`src/rtl/pipe_rate_change_ctrl_pkg.sv`:
```
// Shared types and encoding helpers for the PIPE rate-change controller.
package pipe_rate_pkg;

   typedef enum logic [2:0] {
      ST_IDLE,
      ST_ELEC_IDLE,
      ST_SET_RATE,
      ST_ACK,
      ST_DONE,
      ST_ERROR
   } state_e;

   localparam logic [1:0] WIDTH_CODE_8  = 2'd0;
   localparam logic [1:0] WIDTH_CODE_16 = 2'd1;
   localparam logic [1:0] WIDTH_CODE_32 = 2'd2;

   function automatic logic [3:0] gen_to_rate(input logic [2:0] gen);
      return {1'b0, gen - 3'd1};
   endfunction

   function automatic logic [4:0] gen_to_pclkrate(input logic [2:0] gen);
      return {2'b00, gen - 3'd1};
   endfunction

   function automatic logic [1:0] pipewidth_to_code(input int unsigned pipewidth);
      case (pipewidth)
         16:      return WIDTH_CODE_16;
         32:      return WIDTH_CODE_32;
         default: return WIDTH_CODE_8;
      endcase
   endfunction

endpackage

```
`src/rtl/pipe_rate_change_ctrl_if.sv`:
```
// LTSSM-side request/response bundle of the rate-change controller.
interface pipe_rate_change_ctrl_if #(
   parameter int unsigned LANESNUMBER = 16
);
   logic                   req_valid;
   logic [2:0]             req_gen;
   logic                   req_ready;
   logic [LANESNUMBER-1:0] active_lanes;
   logic                   done;
   logic                   error;
   logic [2:0]             cur_gen;
   logic                   force_elec_idle;

   modport master (
      output req_valid, req_gen, active_lanes,
      input  req_ready, done, error, cur_gen, force_elec_idle
   );

   modport slave (
      input  req_valid, req_gen, active_lanes,
      output req_ready, done, error, cur_gen, force_elec_idle
   );
endinterface

```
`src/rtl/pipe_rate_change_ctrl_collector.sv`:
```
// Sticky per-lane PhyStatus collector; all_done includes the current cycle's status.
module phystatus_collector #(
   parameter int unsigned LANESNUMBER = 16
) (
   input  logic                   clk,
   input  logic                   rst_n,
   input  logic                   enable,
   input  logic [LANESNUMBER-1:0] phy_status,
   input  logic [LANESNUMBER-1:0] lane_mask,
   output logic                   all_done
);
   logic [LANESNUMBER-1:0] seen;
   logic [LANESNUMBER-1:0] hits;

   assign hits = phy_status & lane_mask;

   // Disabled means cleared, so a stale collection never leaks into the next change.
   always_ff @(posedge clk or negedge rst_n) begin
      if (!rst_n)
         seen <= '0;
      else if (!enable)
         seen <= '0;
      else
         seen <= seen | hits;
   end

   assign all_done = enable && (&(seen | hits | ~lane_mask));
endmodule

```
`src/rtl/pipe_rate_change_ctrl.sv`:
```
// Sequences the MAC side of the PIPE Rate/PCLKRate handshake for a generation change.
module pipe_rate_change_ctrl
   import pipe_rate_pkg::*;
#(
   parameter int unsigned LANESNUMBER    = 16,
   parameter int unsigned GEN1_PIPEWIDTH = 8,
   parameter int unsigned GEN2_PIPEWIDTH = 8,
   parameter int unsigned GEN3_PIPEWIDTH = 8,
   parameter int unsigned GEN4_PIPEWIDTH = 8,
   parameter int unsigned GEN5_PIPEWIDTH = 8,
   parameter int unsigned MAX_GEN        = 1,
   parameter int unsigned SETTLE_CYCLES  = 4,
   parameter int unsigned TIMEOUT_CYCLES = 1024
) (
   input  logic                   CLK,
   input  logic                   lpreset,
   pipe_rate_change_ctrl_if.slave ltssm,
   output logic [3:0]             Rate,
   output logic [4:0]             PCLKRate,
   output logic [1:0]             width,
   input  logic                   PclkChangeOk,
   output logic                   PclkChangeAck,
   input  logic [LANESNUMBER-1:0] PhyStatus
);
   localparam int unsigned SW = $clog2(SETTLE_CYCLES + 1);
   localparam int unsigned WW = $clog2(TIMEOUT_CYCLES + 1);
   localparam logic [SW-1:0] SETTLE_LAST = SW'(SETTLE_CYCLES - 1);
   localparam logic [WW-1:0] WD_LIMIT    = WW'(TIMEOUT_CYCLES);
   localparam logic [2:0]    MAX_GEN_C   = 3'(MAX_GEN);

   localparam logic [1:0] W1 = pipewidth_to_code(GEN1_PIPEWIDTH);
   localparam logic [1:0] W2 = pipewidth_to_code(GEN2_PIPEWIDTH);
   localparam logic [1:0] W3 = pipewidth_to_code(GEN3_PIPEWIDTH);
   localparam logic [1:0] W4 = pipewidth_to_code(GEN4_PIPEWIDTH);
   localparam logic [1:0] W5 = pipewidth_to_code(GEN5_PIPEWIDTH);

   function automatic logic [1:0] gen_to_width(input logic [2:0] gen);
      case (gen)
         3'd2:    return W2;
         3'd3:    return W3;
         3'd4:    return W4;
         3'd5:    return W5;
         default: return W1;
      endcase
   endfunction

   state_e                 state;
   logic [2:0]             target_gen;
   logic [LANESNUMBER-1:0] lane_mask;
   logic [SW-1:0]          settle_cnt;
   logic [WW-1:0]          wd_cnt;
   logic                   all_done;

   logic                   req_ready_q;
   logic                   done_q;
   logic                   error_q;
   logic [2:0]             cur_gen_q;
   logic                   fei_q;

   assign ltssm.req_ready       = req_ready_q;
   assign ltssm.done            = done_q;
   assign ltssm.error           = error_q;
   assign ltssm.cur_gen         = cur_gen_q;
   assign ltssm.force_elec_idle = fei_q;

   phystatus_collector #(.LANESNUMBER(LANESNUMBER)) u_collector (
      .clk        (CLK),
      .rst_n      (lpreset),
      .enable     (state == ST_ACK),
      .phy_status (PhyStatus),
      .lane_mask  (lane_mask),
      .all_done   (all_done)
   );

   always_ff @(posedge CLK or negedge lpreset) begin
      if (!lpreset) begin
         state         <= ST_IDLE;
         target_gen    <= 3'd1;
         lane_mask     <= '0;
         settle_cnt    <= '0;
         wd_cnt        <= '0;
         req_ready_q   <= 1'b1;
         done_q        <= 1'b0;
         error_q       <= 1'b0;
         cur_gen_q     <= 3'd1;
         fei_q         <= 1'b0;
         Rate          <= '0;
         PCLKRate      <= '0;
         width         <= W1;
         PclkChangeAck <= 1'b0;
      end else begin
         done_q  <= 1'b0;
         error_q <= 1'b0;
         case (state)
            ST_IDLE: begin
               if (ltssm.req_valid && req_ready_q) begin
                  if (ltssm.req_gen == 3'd0 || ltssm.req_gen > MAX_GEN_C) begin
                     error_q <= 1'b1;
                  end else if (ltssm.req_gen == cur_gen_q) begin
                     done_q <= 1'b1;
                  end else begin
                     target_gen  <= ltssm.req_gen;
                     lane_mask   <= ltssm.active_lanes;
                     settle_cnt  <= '0;
                     fei_q       <= 1'b1;
                     req_ready_q <= 1'b0;
                     state       <= ST_ELEC_IDLE;
                  end
               end
            end
            ST_ELEC_IDLE: begin
               if (settle_cnt == SETTLE_LAST) begin
                  Rate     <= gen_to_rate(target_gen);
                  PCLKRate <= gen_to_pclkrate(target_gen);
                  width    <= gen_to_width(target_gen);
                  wd_cnt   <= '0;
                  state    <= ST_SET_RATE;
               end else begin
                  settle_cnt <= settle_cnt + 1'b1;
               end
            end
            ST_SET_RATE, ST_ACK: begin
               // Watchdog spans both states; completion is checked before expiry.
               if (state == ST_SET_RATE && PclkChangeOk) begin
                  PclkChangeAck <= 1'b1;
                  wd_cnt        <= wd_cnt + 1'b1;
                  state         <= ST_ACK;
               end else if (state == ST_ACK && all_done) begin
                  done_q        <= 1'b1;
                  PclkChangeAck <= 1'b0;
                  fei_q         <= 1'b0;
                  cur_gen_q     <= target_gen;
                  state         <= ST_DONE;
               end else if (wd_cnt == WD_LIMIT) begin
                  error_q       <= 1'b1;
                  PclkChangeAck <= 1'b0;
                  fei_q         <= 1'b0;
                  Rate          <= gen_to_rate(cur_gen_q);
                  PCLKRate      <= gen_to_pclkrate(cur_gen_q);
                  width         <= gen_to_width(cur_gen_q);
                  state         <= ST_ERROR;
               end else begin
                  wd_cnt <= wd_cnt + 1'b1;
               end
            end
            ST_DONE, ST_ERROR: begin
               req_ready_q <= 1'b1;
               state       <= ST_IDLE;
            end
            default: begin
               req_ready_q <= 1'b1;
               state       <= ST_IDLE;
            end
         endcase
      end
   end
endmodule

```
`src/flat_wrapper.sv`:
```
// flat-port wrapper written by rule: the top's interface ports become plain ports
module pipe_rate_change_ctrl_flat import pipe_rate_pkg::*;
#(
   parameter int unsigned LANESNUMBER    = 16,
   parameter int unsigned GEN1_PIPEWIDTH = 8,
   parameter int unsigned GEN2_PIPEWIDTH = 8,
   parameter int unsigned GEN3_PIPEWIDTH = 8,
   parameter int unsigned GEN4_PIPEWIDTH = 8,
   parameter int unsigned GEN5_PIPEWIDTH = 8,
   parameter int unsigned MAX_GEN        = 1,
   parameter int unsigned SETTLE_CYCLES  = 4,
   parameter int unsigned TIMEOUT_CYCLES = 1024
)
  (CLK, lpreset, Rate, PCLKRate, width, PclkChangeOk, PclkChangeAck, PhyStatus, ltssm_req_valid, ltssm_req_gen, ltssm_active_lanes, ltssm_req_ready, ltssm_done, ltssm_error, ltssm_cur_gen, ltssm_force_elec_idle);
  pipe_rate_change_ctrl_if #(.LANESNUMBER(LANESNUMBER)) ltssm_i ();
  input  logic CLK;
  input  logic lpreset;
  output logic [3:0] Rate;
  output logic [4:0] PCLKRate;
  output logic [1:0] width;
  input  logic PclkChangeOk;
  output logic PclkChangeAck;
  input  logic [LANESNUMBER-1:0] PhyStatus;
  input wire logic [$bits(ltssm_i.req_valid)-1:0] ltssm_req_valid;
  input wire logic [$bits(ltssm_i.req_gen)-1:0] ltssm_req_gen;
  input wire logic [$bits(ltssm_i.active_lanes)-1:0] ltssm_active_lanes;
  output wire logic [$bits(ltssm_i.req_ready)-1:0] ltssm_req_ready;
  output wire logic [$bits(ltssm_i.done)-1:0] ltssm_done;
  output wire logic [$bits(ltssm_i.error)-1:0] ltssm_error;
  output wire logic [$bits(ltssm_i.cur_gen)-1:0] ltssm_cur_gen;
  output wire logic [$bits(ltssm_i.force_elec_idle)-1:0] ltssm_force_elec_idle;
  assign ltssm_i.req_valid = ltssm_req_valid;
  assign ltssm_i.req_gen = ltssm_req_gen;
  assign ltssm_i.active_lanes = ltssm_active_lanes;
  assign ltssm_req_ready = ltssm_i.req_ready;
  assign ltssm_done = ltssm_i.done;
  assign ltssm_error = ltssm_i.error;
  assign ltssm_cur_gen = ltssm_i.cur_gen;
  assign ltssm_force_elec_idle = ltssm_i.force_elec_idle;
  pipe_rate_change_ctrl #(.LANESNUMBER(LANESNUMBER), .GEN1_PIPEWIDTH(GEN1_PIPEWIDTH), .GEN2_PIPEWIDTH(GEN2_PIPEWIDTH), .GEN3_PIPEWIDTH(GEN3_PIPEWIDTH), .GEN4_PIPEWIDTH(GEN4_PIPEWIDTH), .GEN5_PIPEWIDTH(GEN5_PIPEWIDTH), .MAX_GEN(MAX_GEN), .SETTLE_CYCLES(SETTLE_CYCLES), .TIMEOUT_CYCLES(TIMEOUT_CYCLES)) u_core (.CLK(CLK), .lpreset(lpreset), .ltssm(ltssm_i), .Rate(Rate), .PCLKRate(PCLKRate), .width(width), .PclkChangeOk(PclkChangeOk), .PclkChangeAck(PclkChangeAck), .PhyStatus(PhyStatus));
endmodule
```
`config.mk`:
```
export PLATFORM = asap7
export DESIGN_NAME = pipe_rate_change_ctrl_flat
export DESIGN_NICKNAME = d
export VERILOG_FILES = /design/src/rtl/pipe_rate_change_ctrl_pkg.sv /design/src/rtl/pipe_rate_change_ctrl_if.sv /design/src/rtl/pipe_rate_change_ctrl_collector.sv /design/src/rtl/pipe_rate_change_ctrl.sv /design/src/flat_wrapper.sv
export SDC_FILE = /design/constraint.sdc
export NUM_CORES = 1
export LEC_CHECK = 0
export BUFFER_PORTS_ARGS = -buffer_cell BUFx2_ASAP7_75t_R
export CORE_AREA = 0.8 0.8 8.3 12.2
export CORNER = TC
export DETAILED_ROUTE_END_ITERATION = 8
export DIE_AREA = 0 0 9.1 13
export GPL_TIMING_DRIVEN = 0
export PLACE_DENSITY = 0.85
export SYNTH_ARGS = -nofsm -noshare
export SYNTH_HDL_FRONTEND = slang
export SYNTH_SLANG_ARGS = --single-unit
```
`constraint.sdc`:
```
# times in ps, capacitances in fF
create_clock -name CLK -period 410 [get_ports CLK]
set_input_delay 41 -clock CLK [delete_from_list [all_inputs] [get_ports CLK]]
set_output_delay 41 -clock CLK [all_outputs]
set_load 5 [all_outputs]
```
`asap7_excerpts/config.mk`:
```
# Excerpt of asap7/config.mk
# A value set with ?= is a default, which the design's own settings replace.
export DONT_USE_CELLS          = *x1p*_ASAP7* *xp*_ASAP7*
export DONT_USE_CELLS          += SDF* ICG*
export IO_PLACER_H             ?= M4
export IO_PLACER_V             ?= M5
export PLACE_DENSITY ?= 0.60
export MIN_ROUTING_LAYER       ?= M2
export MIN_CLK_ROUTING_LAYER   ?= M4
export MAX_ROUTING_LAYER       ?= M7
```
`asap7_excerpts/tech.lef`:
```
# Excerpt of asap7/lef/asap7_tech_1x_201209.lef
LAYER M2
  TYPE ROUTING ;
  DIRECTION HORIZONTAL ;
  WIDTH 0.018 ;
  PITCH 0.045 0.036 ;
END M2
LAYER M3
  TYPE ROUTING ;
  DIRECTION VERTICAL ;
  PITCH 0.036 ;
  WIDTH 0.018 ;
END M3
LAYER M4
  TYPE ROUTING ;
  DIRECTION HORIZONTAL ;
  PITCH 0.048 ;
  WIDTH 0.024 ;
END M4
LAYER M5
  TYPE ROUTING ;
  DIRECTION VERTICAL ;
  PITCH 0.048 ;
  WIDTH 0.024 ;
END M5
LAYER M6
  TYPE ROUTING ;
  DIRECTION HORIZONTAL ;
  PITCH 0.064 ;
  WIDTH 0.032 ;
END M6
LAYER M7
  TYPE ROUTING ;
  DIRECTION VERTICAL ;
  PITCH 0.064 ;
  WIDTH 0.032 ;
  TYPE ROUTING ;
  DIRECTION VERTICAL ;
END M7
# Excerpt of asap7/lef/asap7sc7p5t_28_R_1x_220121a.lef
SITE asap7sc7p5t
  CLASS CORE ;
  SIZE 0.054 BY 0.270 ;
END asap7sc7p5t
```
`asap7_excerpts/setRC.tcl`:
```
# Excerpt of asap7/setRC.tcl
# kohm/um and fF/um, for estimates until the routed wires are extracted.
set_layer_rc -layer M2 -resistance 4.62311E-02 -capacitance 1.84542E-01
set_layer_rc -layer M3 -resistance 3.63251E-02 -capacitance 1.53955E-01
set_layer_rc -layer M4 -resistance 2.03083E-02 -capacitance 1.89434E-01
set_layer_rc -layer M5 -resistance 1.93005E-02 -capacitance 1.71593E-01
set_layer_rc -layer M6 -resistance 1.18619E-02 -capacitance 1.76146E-01
set_layer_rc -layer M7 -resistance 1.25311E-02 -capacitance 1.47030E-01
set_wire_rc -signal -resistance 3.23151E-02 -capacitance 1.73323E-01
set_wire_rc -clock -resistance 5.13971E-02 -capacitance 1.44549E-01
```
`asap7_excerpts/cells.lib`:
```
/* Parts of the Liberty data used for synthesis and timing (excerpt, values as in the source).
   Cells: for some kinds of gate, the type with the most total area after synthesis (run 1). Some
   cells of the worst setup path after layout (run 1) are included. Delay tables are given for some
   arcs of that path. Units and nominal conditions, the same in each file, are given once. Other
   cells, attributes and tables are omitted. */
/* asap7/lib/NLDM/asap7sc7p5t_AO_RVT_TT_nldm_211120.lib.gz */
library (asap7sc7p5t_AO_RVT_TT_nldm_211120) {
  delay_model : table_lookup;
  capacitive_load_unit (1,ff);
  leakage_power_unit : "1pW";
  time_unit : "1ps";
  voltage_unit : "1V";
  nom_temperature : 25;
  nom_voltage : 0.7;
  operating_conditions (PVT_0P7V_25C) {
    process : 1;
    temperature : 25;
    voltage : 0.7;
  }
  lu_table_template (delay_template_7x7_x1) {
    variable_1 : input_net_transition;
    variable_2 : total_output_net_capacitance;
  }
  cell (AO21x2_ASAP7_75t_R) {
    area : 0.10206;
    pin (Y) {
      direction : output;
      function : "(A1 * A2) + (B)";
      timing () {
        related_pin : "A1";
        timing_sense : positive_unate;
        timing_type : combinational;
        cell_rise (delay_template_7x7_x1) {
          index_1 ("5, 10, 20, 40, 80, 160, 320");
          index_2 ("1.44, 2.88, 5.76, 11.52, 23.04, 46.08, 92.16");
          values ( \
            "20.2842, 23.944, 30.2981, 42.0542, 64.9992, 110.649, 201.796", \
            "21.4301, 25.0835, 31.4383, 43.1955, 66.1498, 111.801, 202.944", \
            "23.6579, 27.293, 33.6409, 45.3794, 68.3283, 113.982, 205.129", \
            "27.4792, 31.2099, 37.6147, 49.3877, 72.2717, 117.929, 209.096", \
            "33.1814, 36.9999, 43.4641, 55.2913, 78.4088, 124.023, 215.215", \
            "40.9707, 44.9927, 51.6106, 63.5778, 86.662, 132.432, 223.689", \
            "50.8409, 55.296, 62.2711, 74.4347, 97.5459, 143.323, 234.713" \
          );
        }
      }
    }
    pin (A1) {
      direction : input;
      capacitance : 0.556339;
    }
    pin (A2) {
      direction : input;
      capacitance : 0.5718;
    }
    pin (B) {
      direction : input;
      capacitance : 0.572446;
    }
  }
}
/* asap7/lib/NLDM/asap7sc7p5t_INVBUF_RVT_TT_nldm_220122.lib.gz */
library (asap7sc7p5t_INVBUF_RVT_TT_nldm_211120) {
  lu_table_template (delay_template_7x7_x1) {
    variable_1 : input_net_transition;
    variable_2 : total_output_net_capacitance;
  }
  cell (BUFx6f_ASAP7_75t_R) {
    area : 0.1458;
    pin (Y) {
      direction : output;
      function : "A";
      timing () {
        related_pin : "A";
        timing_sense : positive_unate;
        timing_type : combinational;
        cell_rise (delay_template_7x7_x1) {
          index_1 ("5, 10, 20, 40, 80, 160, 320");
          index_2 ("2.88, 5.76, 11.52, 23.04, 46.08, 92.16, 184.32");
          values ( \
            "14.6889, 17.1104, 21.3629, 29.3102, 44.8283, 75.684, 137.297", \
            "16.4199, 18.8364, 23.095, 31.0416, 46.5694, 77.4367, 139.047", \
            "19.7255, 22.1322, 26.3731, 34.3126, 49.7557, 80.5637, 142.182", \
            "24.7103, 27.1907, 31.4782, 39.4574, 54.9336, 85.8037, 147.427", \
            "31.5073, 34.1041, 38.4662, 46.4557, 61.9693, 92.7839, 154.335", \
            "40.4254, 43.3018, 47.886, 55.9021, 71.342, 102.21, 164.215", \
            "51.7087, 55.0676, 60.1395, 68.4044, 83.7605, 114.497, 176.085" \
          );
        }
      }
    }
    pin (A) {
      direction : input;
      capacitance : 1.20287;
    }
  }
  cell (INVx1_ASAP7_75t_R) {
    area : 0.04374;
    leakage_power () {
      value : 51.1588;
    }
    pin (Y) {
      direction : output;
      function : "!A";
    }
    pin (A) {
      direction : input;
      capacitance : 0.619928;
    }
  }
}
/* asap7/lib/NLDM/asap7sc7p5t_OA_RVT_TT_nldm_211120.lib.gz */
library (asap7sc7p5t_OA_RVT_TT_nldm_211120) {
  cell (OA21x2_ASAP7_75t_R) {
    area : 0.10206;
    leakage_power () {
      value : 177.822;
    }
    pin (Y) {
      direction : output;
      function : "(A1 * B) + (A2 * B)";
    }
    pin (A1) {
      direction : input;
      capacitance : 0.554684;
    }
    pin (A2) {
      direction : input;
      capacitance : 0.584891;
    }
    pin (B) {
      direction : input;
      capacitance : 0.572654;
    }
  }
}
/* asap7/lib/NLDM/asap7sc7p5t_SEQ_RVT_TT_nldm_220123.lib */
library (asap7sc7p5t_SEQ_RVT_TT_nldm_220123) {
  cell (DFFASRHQNx1_ASAP7_75t_R) {
    area : 0.37908;
    leakage_power () {
      value : 288.555;
    }
    pin (QN) {
      direction : output;
      function : "IQN";
    }
    pin (CLK) {
      direction : input;
      capacitance : 0.462899;
    }
    pin (D) {
      direction : input;
      capacitance : 0.561679;
    }
    pin (RESETN) {
      direction : input;
      capacitance : 0.73979;
    }
    pin (SETN) {
      direction : input;
      capacitance : 1.07945;
    }
    ff (IQN,IQNN) {
      clear : "!SETN";
      clocked_on : "CLK";
      next_state : "!D";
      preset : "!RESETN";
    }
  }
}
/* asap7/lib/NLDM/asap7sc7p5t_SIMPLE_RVT_TT_nldm_211120.lib.gz */
library (asap7sc7p5t_SIMPLE_RVT_TT_nldm_211120) {
  lu_table_template (delay_template_7x7_x1) {
    variable_1 : input_net_transition;
    variable_2 : total_output_net_capacitance;
  }
  cell (AND5x1_ASAP7_75t_R) {
    area : 0.11664;
    pin (Y) {
      direction : output;
      function : "(A * B * C * D * E)";
      timing () {
        related_pin : "E";
        timing_sense : positive_unate;
        timing_type : combinational;
        cell_rise (delay_template_7x7_x1) {
          index_1 ("5, 10, 20, 40, 80, 160, 320");
          index_2 ("5.76, 11.52, 23.04, 46.08, 92.16, 184.32, 368.64");
          values ( \
            "60.6385, 84.1885, 129.857, 220.712, 402.285, 765.358, 1491.16", \
            "61.6169, 85.1596, 130.832, 221.673, 403.258, 766.331, 1492.13", \
            "63.2084, 86.7433, 132.407, 223.264, 404.848, 767.922, 1493.72", \
            "65.7611, 89.3145, 134.986, 225.854, 407.423, 770.498, 1496.3", \
            "69.8445, 93.4479, 139.169, 230.035, 411.609, 774.541, 1500.48", \
            "75.2529, 99.0913, 145.077, 236.026, 417.502, 780.467, 1506.36", \
            "82.703, 106.835, 152.879, 243.945, 425.784, 788.803, 1514.52" \
          );
        }
      }
    }
    pin (A) {
      direction : input;
      capacitance : 0.515454;
    }
    pin (B) {
      direction : input;
      capacitance : 0.467662;
    }
    pin (C) {
      direction : input;
      capacitance : 0.466734;
    }
    pin (D) {
      direction : input;
      capacitance : 0.468173;
    }
    pin (E) {
      direction : input;
      capacitance : 0.505024;
    }
  }
  cell (NAND2x1_ASAP7_75t_R) {
    area : 0.08748;
    leakage_power () {
      value : 91.2355;
    }
    pin (Y) {
      direction : output;
      function : "(!A) + (!B)";
    }
    pin (A) {
      direction : input;
      capacitance : 0.990183;
    }
    pin (B) {
      direction : input;
      capacitance : 0.990331;
    }
  }
}
```
; ---- Word level (Yosys, flattened, before mapping)
; Cells that the tools add are included.
[word_totals]
register_bits = 71
in_bits = 39
output_inout_bits = 19
word_cells = 127
[op_classes]
n_mux = 58
magnitude_cmp = 1
n_reduce_logical = 23
addsub = 4
n_bitwise = 8
eq_ne = 18
[op_table]
columns = op, count
row1 = 11-bit 2-to-1 mux, 4
row2 = 3-bit 2-to-1 mux, 11
row3 = 16-bit OR, 2
row4 = 11-bit one-hot mux with 2 select lines, 1
row5 = 1-bit 2-to-1 mux, 20
row6 = 5-bit 2-to-1 mux, 4
row7 = 16-bit AND, 1
row8 = 16-bit 2-to-1 mux, 1
row9 = 4-bit 2-to-1 mux, 4
row10 = 16-bit NOT, 1
row11 = 16-bit AND reduction, 1
row12 = 5-bit AND reduction, 3
row13 = 4-bit AND reduction, 3
row14 = 11-bit by 1-bit adder with 11-bit output (second input constant), 1
row15 = 11-bit equality test (second input constant), 1
row16 = 2-bit != test (second input constant), 5
row17 = 5-bit one-hot mux with 2 select lines, 1
row18 = 3-bit by 2-bit equality test with 1-bit output (second input constant), 3
row19 = 3-bit one-hot mux with 3 select lines, 1
row20 = 2-bit 2-to-1 mux, 4
row21 = 1-bit one-hot mux with 2 select lines, 4
row22 = 4-bit one-hot mux with 2 select lines, 1
row23 = 3-bit zero test, 2
row24 = 2-bit by 1-bit != test with 1-bit output (second input constant), 3
row25 = other kinds (20), 30

; ---- Depth between registers and ports, before layout
; Gate-level depths: netlist (run 1).
[logic_depth]
ltp_word = 9
depth_mapped = 9
depth_no_buf = 7

; ---- Cells and area by module
; Synthesis (run 1) repeated with hierarchy kept, for this count alone.
[unflattened]
cells_unflattened = 364
hier_area_um2 = 49.936
[modules_own_cells]
columns = module, area_each_um2, cells_each, n_inst, seq_area_each_um2
row1 = pipe_rate_change_ctrl, 38.054, 281, 1, 17.817
row2 = phystatus_collector, 11.883, 83, 1, 6.065

; ---- Least setup slack after synthesis (run 1)
; No wires, ideal clock.
[synth_timing]
path_kind = reg-to-reg
start = register u_core.wd_cnt[1]
end = register u_core.wd_cnt[8]
arrival_time_ps = 272.4
slack_ps = 116.0
path_buffers = 1
required_time_ps = 388.4
stages_incl_launch_ff = 8
setup_ps = 21.6
synth_period_minus_slack_ps = 294.0
cell_sequence = DFFASRHQNx1 -> AND4x1 -> AND5x1 -> AO21x2 -> OA22x2 -> BUFx6f -> AO221x1 -> AO32x1
[synth_via]
elab_chain_cells = 5
word_cells_on_any_way = 8
classes_between = add/sub (1) / eq/ne (2) / mux (4) / reduce/logical (1)
[synth_rtl]
columns = item, line
row1 = from (decl), pipe_rate_change_ctrl.sv:51  ; logic [WW-1:0] wd_cnt;
row2 = from (signal assigned), pipe_rate_change_ctrl.sv:126  ; wd_cnt <= wd_cnt + 1'b1;
row3 = from (signal assigned), pipe_rate_change_ctrl.sv:143  ; wd_cnt <= wd_cnt + 1'b1;
row4 = 11-bit by 1-bit adder with 11-bit output, "pipe_rate_change_ctrl.sv:126, pipe_rate_change_ctrl.sv:143"
row5 = 11-bit 2-to-1 mux, pipe_rate_change_ctrl.sv:134  ; end else if (wd_cnt == WD_LIMIT) begin
row6 = 11-bit 2-to-1 mux, pipe_rate_change_ctrl.sv:128  ; end else if (state == ST_ACK && all_done) begin
row7 = 11-bit 2-to-1 mux, pipe_rate_change_ctrl.sv:124  ; if (state == ST_SET_RATE && PclkChangeOk) begin
row8 = 11-bit one-hot mux with 2 select lines, pipe_rate_change_ctrl.sv:94  ; case (state)
; Parallel ways exist; a longest one is shown, timed or not. The select of a mux whose other input is x is not followed.
; A chain may end at the register's enable or synchronous reset.

; ---- Final worst setup path (run 1)
[layout_timing]
start = register u_core.wd_cnt[1]
end = register u_core.wd_cnt[6]
; The elaborated chain is that of the path after synthesis.

; ---- The excerpt's cells in the synthesized netlist (run 1)
[synth_cells_by_type]
columns = lib_cell, count, total_area_um2
row1 = DFFASRHQNx1, 63, 23.882
row2 = OA21x2, 28, 2.858
row3 = INVx1, 60, 2.624
row4 = NAND2x1, 28, 2.449
row5 = BUFx6f, 5, 0.729
row6 = AND5x1, 4, 0.467
row7 = AO21x2, 2, 0.204
row8 = types not in the excerpt (34), 167, 17.248
row9 = all cells, 357, 50.461

; ---- Worst setup path after layout (run 1), arc by arc
; Loads are pin plus wire capacitance. Wire resistance can move a delay away from a plain table lookup.
[layout_launch]
path_kind = reg-to-reg
launch_clock_arrival_ps = 60.0
[layout_arcs]
columns = lib_cell, arc, edge_in_out, wire_delay_in_ps, input_slew_ps, load_fF, cell_delay_ps, out_arrival_ps
row1 = DFFASRHQNx1, CLK->QN, rise->rise, 0.0, 18.7, 4.04, 75.2, 135.1
row2 = AND4x1, B->Y, rise->rise, 0.5, 50.7, 0.65, 36.9, 172.5
row3 = AND5x1, E->Y, rise->rise, 0.1, 14.5, 2.68, 49.6, 222.2
row4 = AO21x2, A1->Y, rise->rise, 0.4, 33.6, 2.65, 29.3, 251.8
row5 = AO21x1, B->Y, rise->rise, 0.1, 17.6, 2.78, 26.2, 278.1
row6 = BUFx6f, A->Y, rise->rise, 0.3, 29.3, 7.34, 25.4, 303.8
row7 = AO221x1, A1->Y, rise->rise, 1.0, 16.2, 1.35, 32.8, 337.6
row8 = AO22x2, B1->Y, rise->rise, 0.1, 18.8, 0.69, 22.5, 360.2
[layout_path_end]
arrival_time_ps = 360.3
required_time_ps = 454.3
slack_ps = 94.0

==> results.md, run 1 <==
* Power consumption at 0.6998 mW
* IO Pins at 58
* Peak VDD IR at roughly 4.1 mV
* Initial Util at between 50% and 60%
* Reg power frac at 36.1%
* Nets at between 500 and 600
* Crit path DAT at 360 ps
* Overall routing resource usage at approximately 11%
* ANT cells at 0
* Count of final hold-check violations at 0
* Crit Path Max Fanout at 10
* Sw Pwr at 0.2513 mW
* Slew Limit Headroom at 8.431%
* # port buffers at 52
* Final worst-path cycle share at 77.07%
* Synth Flop Type: DFFASRHQNx1
* Die width at around 9.1 microns
* Worst Tran Pin Value at 293.0 ps
* Core area at 84.51 sq um
* Reg2reg path depth at 7
* Vias at 3817
* CTS root buffer: BUFx4
* CTS Buf Count at 9
* Clock latency at the later pin of the worst-skew pair at 61 ps
* Row count at 42
* First-pass GRT wire length at 1597 microns
* Hold Path Sink: u_core.lane_mask[4]
* PD cells at 11240 mW/mm^2
* Vias per cell at 6.503
* Gate power share at 45.5%
* FF+latch count, synth at 63
* Area Overhead vs Synth at 23.38%
* Clock Skew at 3.751 ps
* Cells after synthesis at 357
* Most common cell after layout, fill and taps aside: BUFx2
* Layout cell share with drive strength beyond 1 at 34.59%
* Reg2reg setup slack at 94 ps
* DR DRC count at 0
* DIE AREA at between 100 and 150 sq um
* Reg2reg end: u_core.wd_cnt[6]
* M2 wire length at 312 microns
* Endpoints failing setup at 0
* DR WL M4 at 95 microns
* Clock Path Buffers at 2
* Clock power frac at between 10% and 20%
* Synth cell types at 41
* Startpoint types: flop
* Detail Route Antenna Nets at 0
* Hold path depth at 2
* Clock slew at reported path FFs at 19 ps
* CP Data Required Time at 454 ps
* RSZ-0062 raised after global routing: no
* CTS Sinks at 63
* Ys async rst share at 100.0%
* Routed wire length at 986 microns
* Worst Hold Class: input port to flop
* Vias in the first global route at 3578
* Synthesized area per cell at around 0.14 sq um
* MaxCap Viol Count at 0
* Final min period at 316.0 ps
* FMAX at 3165 MHz
* Register area share after synthesis at approximately 47%
* Final Cell Area at 62.26 sq um
* Placed instance area at 59.59 sq um
* Count of final max-slew check failures at 0
* Leakage power at 47.27 nW
* Status: finished clean
* DRT Pass-1 Iters at 3
* Ys Warns at 1
* Setup crit end kind: flop
* Worst r2r src: u_core.wd_cnt[1]
* Hpwl dp at 745.5 microns
* Die H at 13 microns
* RD Place Congestion at 0.5646
* Net Sw Frac at 35.91%
* Grt ovf at 0
* DP Cell Count at 559
* Commonest non-fill, non-tap cells in the layout: 84 x BUFx2, 63 x DFFASRHQNx1, 63 x TIEHIx1, 60 x INVx1
* WHS at 3.869 ps
* Fill cell count at ~450
* Cell area after synthesis at 50.46 sq um
* Hold path start: ltssm_active_lanes[4]
* Starting DRT DRC Count at approximately 120
* Largest net degree at the start of global routing at 64
* DR WL/cell at 1.680 microns
* TNS Setup at 0 ps
* H-tree levels at 3
* Pint at 0.4484 mW
* TritonCTS clock tree: built
* Kind of critical path: flop to flop
* M3 Wirelength at 543 microns
* Final instance count without filler cells at 587
power by group through the flow:
stage	clock network [mW]	logic [mW]	registers (mW)
3_3_place_gp	0	0.309	0.256
5_1_grt	0.136	0.330	0.255
4_1_cts	0.130	0.315	0.253
2_1_floorplan	0	0.264	0.252
3_5_place_dp	0	0.314	0.258
6_report	0.129	0.318	0.253
state kept, by name (all words and copies together) (netlist names):
name                          count
u_core.ltssm.cur_gen              3
u_core.state                      3
u_core.ltssm.force_elec_idle      1
u_core.target_gen                 3
u_core.lane_mask                 16
u_core.PCLKRate                   3
u_core.ltssm.done                 1
u_core.ltssm.error                1
u_core.ltssm.req_ready            1
u_core.settle_cnt                 3
u_core.wd_cnt                    11
u_core.PclkChangeAck              1
u_core.u_collector.seen          16
cell families after synthesis:
group / after synthesis / share of synthesized area, %
AO/OA/AOI/OAI: 96 / 22.07
XOR/XNOR: 5 / 1.589
buffers and inverters: 88 / 10.14
flip-flops: 63 / 47.33
other: 2 / 0.1734
AND/OR/NAND/NOR: 103 / 18.69
worst max-delay path by stage:
stage,end,startpoint,depth (start not counted)
global placement,u_core.wd_cnt[8],u_core.wd_cnt[1],7
global route,u_core.wd_cnt[7],u_core.wd_cnt[0],7
detailed placement,u_core.wd_cnt[7],u_core.wd_cnt[1],7
floorplan,u_core.wd_cnt[8],u_core.wd_cnt[1],7
CTS,u_core.wd_cnt[6],u_core.wd_cnt[1],7
finish,u_core.wd_cnt[6],u_core.wd_cnt[1],7
metal layers:
layer / vias to the layer above / track usage, % / part of all wire, %
M1: 1430 / - / -
M2: 2089 / 21.46 / 32
M3: 250 / 24.30 / 55
M4: 48 / 3.111 / 9.6
M5: 0 / 3.712 / 3.4
M6: 0 / 0 / 0
M7: - / 0 / 0
area by class of cell:
class,count,area [sq um],area share [%]
Inverter,63,2.843,4.567
Tap cell,84,2.449,3.934
Clock buffer,13,1.575,2.529
Tie cell,68,2.974,4.778
Buffer,25,2.274,3.653
Timing Repair Buffer,67,4.884,7.845
Multi-Input combinational cell,204,21.37,34.33
Sequential cell,63,23.88,38.36
through the flow:
step / setup slack [ps] / utilization [%]
5_1_grt: 85.32 / 73.67
3_5_place_dp: 97.94 / 70.51
3_3_place_gp: 101.6 / 70.51
2_1_floorplan: 116.0 / -
6_report: 94.00 / 73.67
4_1_cts: 96.50 / 72.38
critical path: stages, from the launching register on:
cell	delay [ps]
DFFASRHQNx1	75
AND4x1	37
AND5x1	50
AO21x2	29
AO21x1	26
BUFx6f	25
AO221x1	33
AO22x2	22
cell usage after synthesis (5+ instances only):
cell         number  area [sq um]
AND3x1           24         2.100
AO21x1           22         1.925
AO32x1            7        0.8165
AO22x2            5        0.7290
OA21x2           28         2.858
AO221x1           5        0.7290
AOI21x1           5        0.5832
BUFx2            16         1.166
OR3x1            16         1.400
BUFx6f            5        0.7290
NAND2x1          28         2.449
OAI21x1           6        0.6998
INVx1            60         2.624
OA33x2            7         1.021
AND2x2            6        0.5249
NOR2x1           11        0.9623
DFFASRHQNx1      63         23.88
what timing repair did:
item / 4_1_cts / 5_1_grt
endpoints found under the hold margin: 0 / 15
hold buffers: 0 / 15
resized for setup: 0 / 0
setup buffers: 0 / 0
(Power assumes the default switching activity.)
==> run 2: changes to the inputs <==
--- a/config.mk
+++ b/config.mk
@@ -6,12 +6,12 @@
 export NUM_CORES = 1
 export LEC_CHECK = 0
 export BUFFER_PORTS_ARGS = -buffer_cell BUFx2_ASAP7_75t_R
-export CORE_AREA = 0.8 0.8 8.3 12.2
+export CORE_AREA = 0.8 0.8 8.6 12.6
 export CORNER = TC
 export DETAILED_ROUTE_END_ITERATION = 8
-export DIE_AREA = 0 0 9.1 13
+export DIE_AREA = 0 0 9.4 13.4
 export GPL_TIMING_DRIVEN = 0
-export PLACE_DENSITY = 0.85
+export PLACE_DENSITY = 0.8
 export SYNTH_ARGS = -nofsm -noshare
 export SYNTH_HDL_FRONTEND = slang
 export SYNTH_SLANG_ARGS = --single-unit
==> constraint.sdc (replaced) <==
# times in ps, capacitances in fF
create_clock -name CLK -period 310 [get_ports CLK]
set_input_delay 31 -clock CLK [delete_from_list [all_inputs] [get_ports CLK]]
set_output_delay 31 -clock CLK [all_outputs]
set_load 5 [all_outputs]
==> results.md, run 2 (synthesis gave the netlist of run 1 again) <==
* Status: finished clean
* Routed wire length at 979 microns
* Reg2reg path depth at 7
* Hpwl dp at 715.4 microns
* Fill cell count at 481
* RSZ-0062 raised after global routing: no
* CTS root buffer: BUFx4
* Overall routing resource usage at 10.06%
* RD Place Congestion at 0.5637
* Slew Limit Headroom at 4.800%
* Most common cell after layout, fill and taps aside: BUFx2
* Clock Skew at about 4.2 ps
* Die H at about 13 microns
* Vias per cell at 6.321
* TritonCTS clock tree: built
* H-tree levels at 3
* Area Overhead vs Synth at 26.24%
* Top Registers: u_core.lane_mask x16, u_core.u_collector.seen x16, u_core.wd_cnt x11
* ANT cells at 0
* Worst r2r src: u_core.wd_cnt[1]
* CTS Sinks at 63
* Crit Path Max Fanout at 10
* IO Pins at between 50 and 60
* Nets at 552
* Detail Route Antenna Nets at 0
* Peak VDD IR at 6.060 mV
* MaxCap Viol Count at 0
* Starting DRT DRC Count at 159
* Largest net degree at the start of global routing at 64
* Setup crit end kind: flop
* Die width at 9.400 microns
* Layout cell share with drive strength beyond 1 at ~37%
* Endpoints failing setup at 0
* DR WL/cell at roughly 1.6 microns
* Hold Path Sink: u_core.u_collector.seen[11]
* TNS Setup at 0 ps
* First-pass GRT wire length at 1620 microns
* Core area at 90.28 sq um
* Initial Util at 55.89%
* Power consumption at about 0.95 mW
* Final min period at 303.5 ps
* Vias at 3818
* Clock Path Buffers at 2
* Kind of critical path: flop to flop
* Hold path start: PhyStatus[11]
* PD cells at approximately 15000 mW/mm^2
* FMAX at 3295 MHz
* Hold path depth at 3
* Count of final max-slew check failures at 0
* DIE AREA at 126.0 sq um
* DR DRC count at 0
* Crit path DAT at 348 ps
* Row count at 43
* Reg2reg setup slack at 7 ps
* Reg2reg end: u_core.wd_cnt[5]
* Leakage power at 49.00 nW
* # port buffers at 52
* Clock slew at reported path FFs at 21 ps
* Clock latency at the later pin of the worst-skew pair at about 62 ps
* Final worst-path cycle share at 97.90%
* Worst Hold Class: input port to flop
* Grt ovf at 0
* CTS Buf Count at 9
* Startpoint types: flop
* Worst Tran Pin Value at 304.6 ps
* Count of final hold-check violations at 0
* Vias in the first global route at roughly 3700
* DRT Pass-1 Iters at 4
* CP Data Required Time at 354 ps
* Commonest non-fill, non-tap cells in the layout: 88 x BUFx2, 63 x DFFASRHQNx1, 63 x TIEHIx1, 60 x INVx1
* CP startpoint: u_core.wd_cnt[1]
[run 2: cell count changes in the layout (fill, tap and decap cells not counted), sizes merged]
cell,delta
BUF,+13
INV,+2
[run 2: per-layer routing]
layer / vias to the layer above / wire (microns) / global-route usage, % / part of all wire, %
M2: 2074 / 311 / 19.11 / 32
M1: 1457 / - / - / -
M3: 236 / 534 / 23.11 / 55
M7: - / 0 / 0 / 0
M6: 0 / 0 / 0 / 0
M4: 51 / 95 / 2.915 / 9.7
M5: 0 / 38 / 3.540 / 3.9
[run 2: cell type report]
class | count | area (sq um) | area share (%)
Sequential cell | 63 | 23.88 | 37.49
Multi-Input combinational cell | 204 | 21.56 | 33.85
Timing Repair Buffer | 80 | 5.978 | 9.384
Tie cell | 68 | 2.974 | 4.669
Inverter | 63 | 2.843 | 4.463
Tap cell | 86 | 2.508 | 3.937
Buffer | 24 | 2.187 | 3.433
Clock buffer | 14 | 1.618 | 2.541
Clock inverter | 2 | 0.1458 | 0.2289
[run 2: worst max-delay path by stage]
stage | endpoint | cells after the start
CTS | u_core.wd_cnt[5] | 7
detailed placement | u_core.wd_cnt[7] | 7
global route | u_core.wd_cnt[6] | 7
finish | u_core.wd_cnt[5] | 7
floorplan | u_core.wd_cnt[8] | 7
global placement | u_core.wd_cnt[8] | 7
[run 2: metrics by stage]
| step | cells | utilization (%) | hold slack, ps | setup WS [ps] | cell area [sq um] |
|---|---|---|---|---|---|
| 2_1_floorplan | 423 | - | 4.332 | 15.99 | 53.35 |
| 3_3_place_gp | 561 | 66.07 | 56.82 | 0.6438 | 59.65 |
| 3_5_place_dp | 561 | 66.07 | 57.71 | -0.2196 | 59.65 |
| 4_1_cts | 597 | 69.69 | 2.740 | 1.251 | 62.91 |
| 5_1_grt | 604 | 70.56 | 0.2622 | 1.080 | 63.70 |
| 6_report | 604 | 70.56 | 3.613 | 6.521 | 63.70 |
[run 2: repair_timing]
action                                  4_1_cts  5_1_grt
hold buffers                                 17        1
endpoints found under the setup margin        8       19
pin swaps                                     1        2
gates cloned                                  0        0
resized for setup                             0        2
setup buffers                                 3        7
hold endpoints to repair                     17        1
[run 2: worst max-delay path: stages, from the launching register on]
cell and delay [ps]:
DFFASRHQNx1 69, AND4x1 38, AND5x2 45, AO21x2 27, OA22x2 28, BUFx6f 22, AO221x1 33, OA21x2 23
[run 2: report_power, final]
| group | switching [mW] | internal (mW) | leakage [nW] | total, mW |
|---|---|---|---|---|
| combinational | 0.223 | 0.220 | 35.6 | 0.443 |
| sequential | 0.0342 | 0.296 | 11.3 | 0.330 |
| clock | 0.0849 | 0.0956 | 2.15 | 0.181 |
==> run 3: changes to the inputs <==
--- a/config.mk
+++ b/config.mk
@@ -6,12 +6,15 @@
 export NUM_CORES = 1
 export LEC_CHECK = 0
 export BUFFER_PORTS_ARGS = -buffer_cell BUFx2_ASAP7_75t_R
-export CORE_AREA = 0.8 0.8 8.6 12.6
+export CORE_AREA = 0.8 0.8 8.5 12.5
 export CORNER = TC
 export DETAILED_ROUTE_END_ITERATION = 8
-export DIE_AREA = 0 0 9.4 13.4
+export DIE_AREA = 0 0 9.3 13.3
 export GPL_TIMING_DRIVEN = 0
-export PLACE_DENSITY = 0.8
+export PLACE_DENSITY = 0.81
+export SETUP_SLACK_MARGIN = 30.0
 export SYNTH_ARGS = -nofsm -noshare
 export SYNTH_HDL_FRONTEND = slang
+export SYNTH_HIERARCHICAL = 1
+export SYNTH_MINIMUM_KEEP_SIZE = 0
 export SYNTH_SLANG_ARGS = --single-unit
==> results.md, run 3 <==
* Gate power share at between 50% and 60%
* Fill cell count at approximately 450
* Synth top cells by count: 68 x INVx1, 63 x DFFASRHQNx1, 35 x AO21x1, 29 x NAND2x1, 27 x AND2x2
* Clock slew at reported path FFs at 23 ps
* Count of final hold-check violations at 0
* Vias in the first global route at around 3700
* Worst Tran Pin Value at 279.2 ps
* Reg2reg setup slack at -56 ps
* Status: finished, violations left
* MaxCap Viol Count at 0
* Most frequent cell after synthesis: INVx1
* Endpoints failing setup at 23
* TNS Setup at -888.4 ps
* Slowest CP cell: DFFASRHQNx1
* RD Place Congestion at around 0.56
* Row count at 43
* DR WL/cell at 1.700 microns
* Worst Hold Class: input port to flop
* CTS Sinks at 63
* Violated checks: negative setup slack
* Startpoint types: flop
* Clock Skew at 3.690 ps
* Ys async rst share at 100.0%
* Top Registers: u_core/lane_mask x16, u_core/u_collector/seen x16, u_core/wd_cnt x11
* FF+latch count, synth at 63
* CTS Buf Count at 9
* Ys Warns at 34
* Clock Path Buffers at 2
* Register area share after synthesis at 47.82%
* Largest net degree at the start of global routing at 64
* Most common cell after layout, fill and taps aside: BUFx2
* DRT Pass-1 Iters at 4
* Starting DRT DRC Count at between 70 and 80
* Synth cell types at 34
* IO Pins at 58
* Setup crit end kind: flop
* CP Cell Sequence: INVx2, BUFx6f, AND3x4, INVx4, OR4x1, NOR3x1, AND4x1, BUFx6f, OAI21x1, BUFx6f, NAND2x2, AO221x1
* Routed wire length at between 1000 and 1500 microns
* Peak VDD IR at 4.368 mV
* Grt ovf at 0
* Leakage power at 53.64 nW
* First-pass GRT wire length at ~1700 microns
* Cell area after synthesis at 49.94 sq um
* Clock latency at the later pin of the worst-skew pair at 62 ps
* Final Cell Area at 67.42 sq um
* Vias per cell at ~6.3
* H-tree levels at 3
* Nets at 585
* Synth Flop Type: DFFASRHQNx1
* Die H at 13.30 microns
* Sw Pwr at between 0.4 and 0.5 mW
* Overall routing resource usage at 10.50%
* Post-synth top area share at 47.82%
* TritonCTS clock tree: built
* CP Data Required Time at 355 ps
* Final worst-path cycle share at 118.1%
* Commonest non-fill, non-tap cells in the layout: 89 x BUFx2, 64 x INVx1, 63 x DFFASRHQNx1, 63 x TIEHIx1, 34 x AO21x1
* Worst path most repeated cell: BUFx6f
* Crit path DAT at 411 ps
* Synthesized area per cell at 0.1372 sq um
* FMAX at ~2700 MHz
* Slew Limit Headroom at 12.76%
* Layout cell share with drive strength beyond 1 at 37.57%
* RSZ-0062 raised after global routing: yes
* Clock power frac at 16.2%
* Final min period at ~370 ps
* Crit Path Max Fanout at 5
* Ranking of synthesized cells by area: DFFASRHQNx1 48%, AO21x1 6.1%, INVx1 6.0%
* Setup ws final at -56.19 ps
* Cells after synthesis at 364
* Post-layout util at 75.73%
* Die width at 9.300 microns
* Vias at 4016
* PD cells at 15740 mW/mm^2
* Initial Util at 56.09%
* Count of final max-slew check failures at 0
* Hpwl dp at 728.6 microns
* Reg power frac at 32.1%
* Area Overhead vs Synth at 35.01%
* Net Sw Frac at between 40 and 50%
* Placed instance area at 59.63 sq um
* Power consumption at 1.061 mW
* Slowest cell delay on critical path at just over 70 ps
* Core area at 89.03 sq um
* Kind of critical path: flop to flop
* DR DRC count at 0
* CTS root buffer: BUFx4
* # port buffers at 52
* Pint at 0.6206 mW
* ANT cells at 0
* Detail Route Antenna Nets at 0
* DIE AREA at 123.7 sq um
* Cell taking the most area after synthesis: DFFASRHQNx1
==> run 3: cell families after synthesis <==
kind of cell	Yosys count	share of synthesized area (%)
xor gates and xnor gates	6	1.927
and+or+nand+nor	118	21.99
other	3	0.2628
AOI/OAI and AO/OA	86	18.66
buffers and inverters	88	9.343
DFF	63	47.82
==> run 3: worst max-delay path: cells and delay by family (launching register included) <==
kind / cells / cell delay (ps)
AOI/OAI and AO/OA: 2 / 50
buffers and inverters: 5 / 91
DFF: 1 / 71
and+or+nand+nor: 5 / 133
==> run 3: final timing paths <==
kind,startpoint,endpoint,cells past startpoint
worst max-delay path,u_core/state[1],u_core/wd_cnt[1],12
worst min-delay path,PhyStatus[1],u_core/u_collector/seen[1],4
worst max register to register,u_core/state[1],u_core/wd_cnt[1],12
worst min register to register,u_core/u_collector/seen[10],u_core/u_collector/seen[10],1
max in group asynchronous,lpreset,u_core/ltssm.cur_gen[0],1
min in group asynchronous,lpreset,u_core/lane_mask[15],1
==> run 3: through the flow <==
| stage | hold WS, ps | setup slack [ps] | instances |
|---|---|---|---|
| 3_5_place_dp | 57.27 | -101.0 | 567 |
| 2_1_floorplan | 4.332 | -67.22 | 429 |
| 3_3_place_gp | 56.43 | -100.8 | 567 |
| 6_report | 4.765 | -56.19 | 637 |
| 5_1_grt | 1.113 | -64.23 | 637 |
| 4_1_cts | 1.131 | -53.71 | 614 |
==> run 3: layout make-up <==
cell class | instances | area, sq um | share of cell area, %
Multi-Input combinational cell | 210 | 22.39 | 33.22
Tie cell | 68 | 2.974 | 4.412
Timing Repair Buffer | 106 | 8.748 | 12.98
Inverter | 70 | 3.208 | 4.758
Clock buffer | 10 | 1.123 | 1.665
Sequential cell | 63 | 23.88 | 35.42
Buffer | 18 | 2.056 | 3.049
Tap cell | 86 | 2.508 | 3.720
Clock inverter | 6 | 0.5249 | 0.7785
==> run 3: per-layer routing <==
| metal | vias up | routed length (microns) | track usage [%] |
|---|---|---|---|
| M1 | 1510 | - | - |
| M7 | - | 0 | 0 |
| M6 | 0 | 0 | 0 |
| M2 | 2193 | 346 | 20.41 |
| M3 | 268 | 616 | 24.01 |
| M4 | 45 | 88 | 2.666 |
| M5 | 0 | 31 | 3.832 |
==> run 3: power groups by stage <==
stage	clock, mW	combinational (mW)	sequential, mW
floorplan	0	0.408	0.342
finish	0.172	0.548	0.341
global placement	0	0.474	0.350
global route	0.182	0.568	0.344
detailed placement	0	0.482	0.351
CTS	0.174	0.527	0.341
==> run 3: repair_timing <==
item                                   in CTS  in global routing
setup endpoints to repair                  32                 35
setup buffers                              15                 10
resized for setup                           8                 29
hold buffers                               15                 12
cloned                                      1                  1
endpoints found under the hold margin      15                 12
pin swaps                                   9                 17
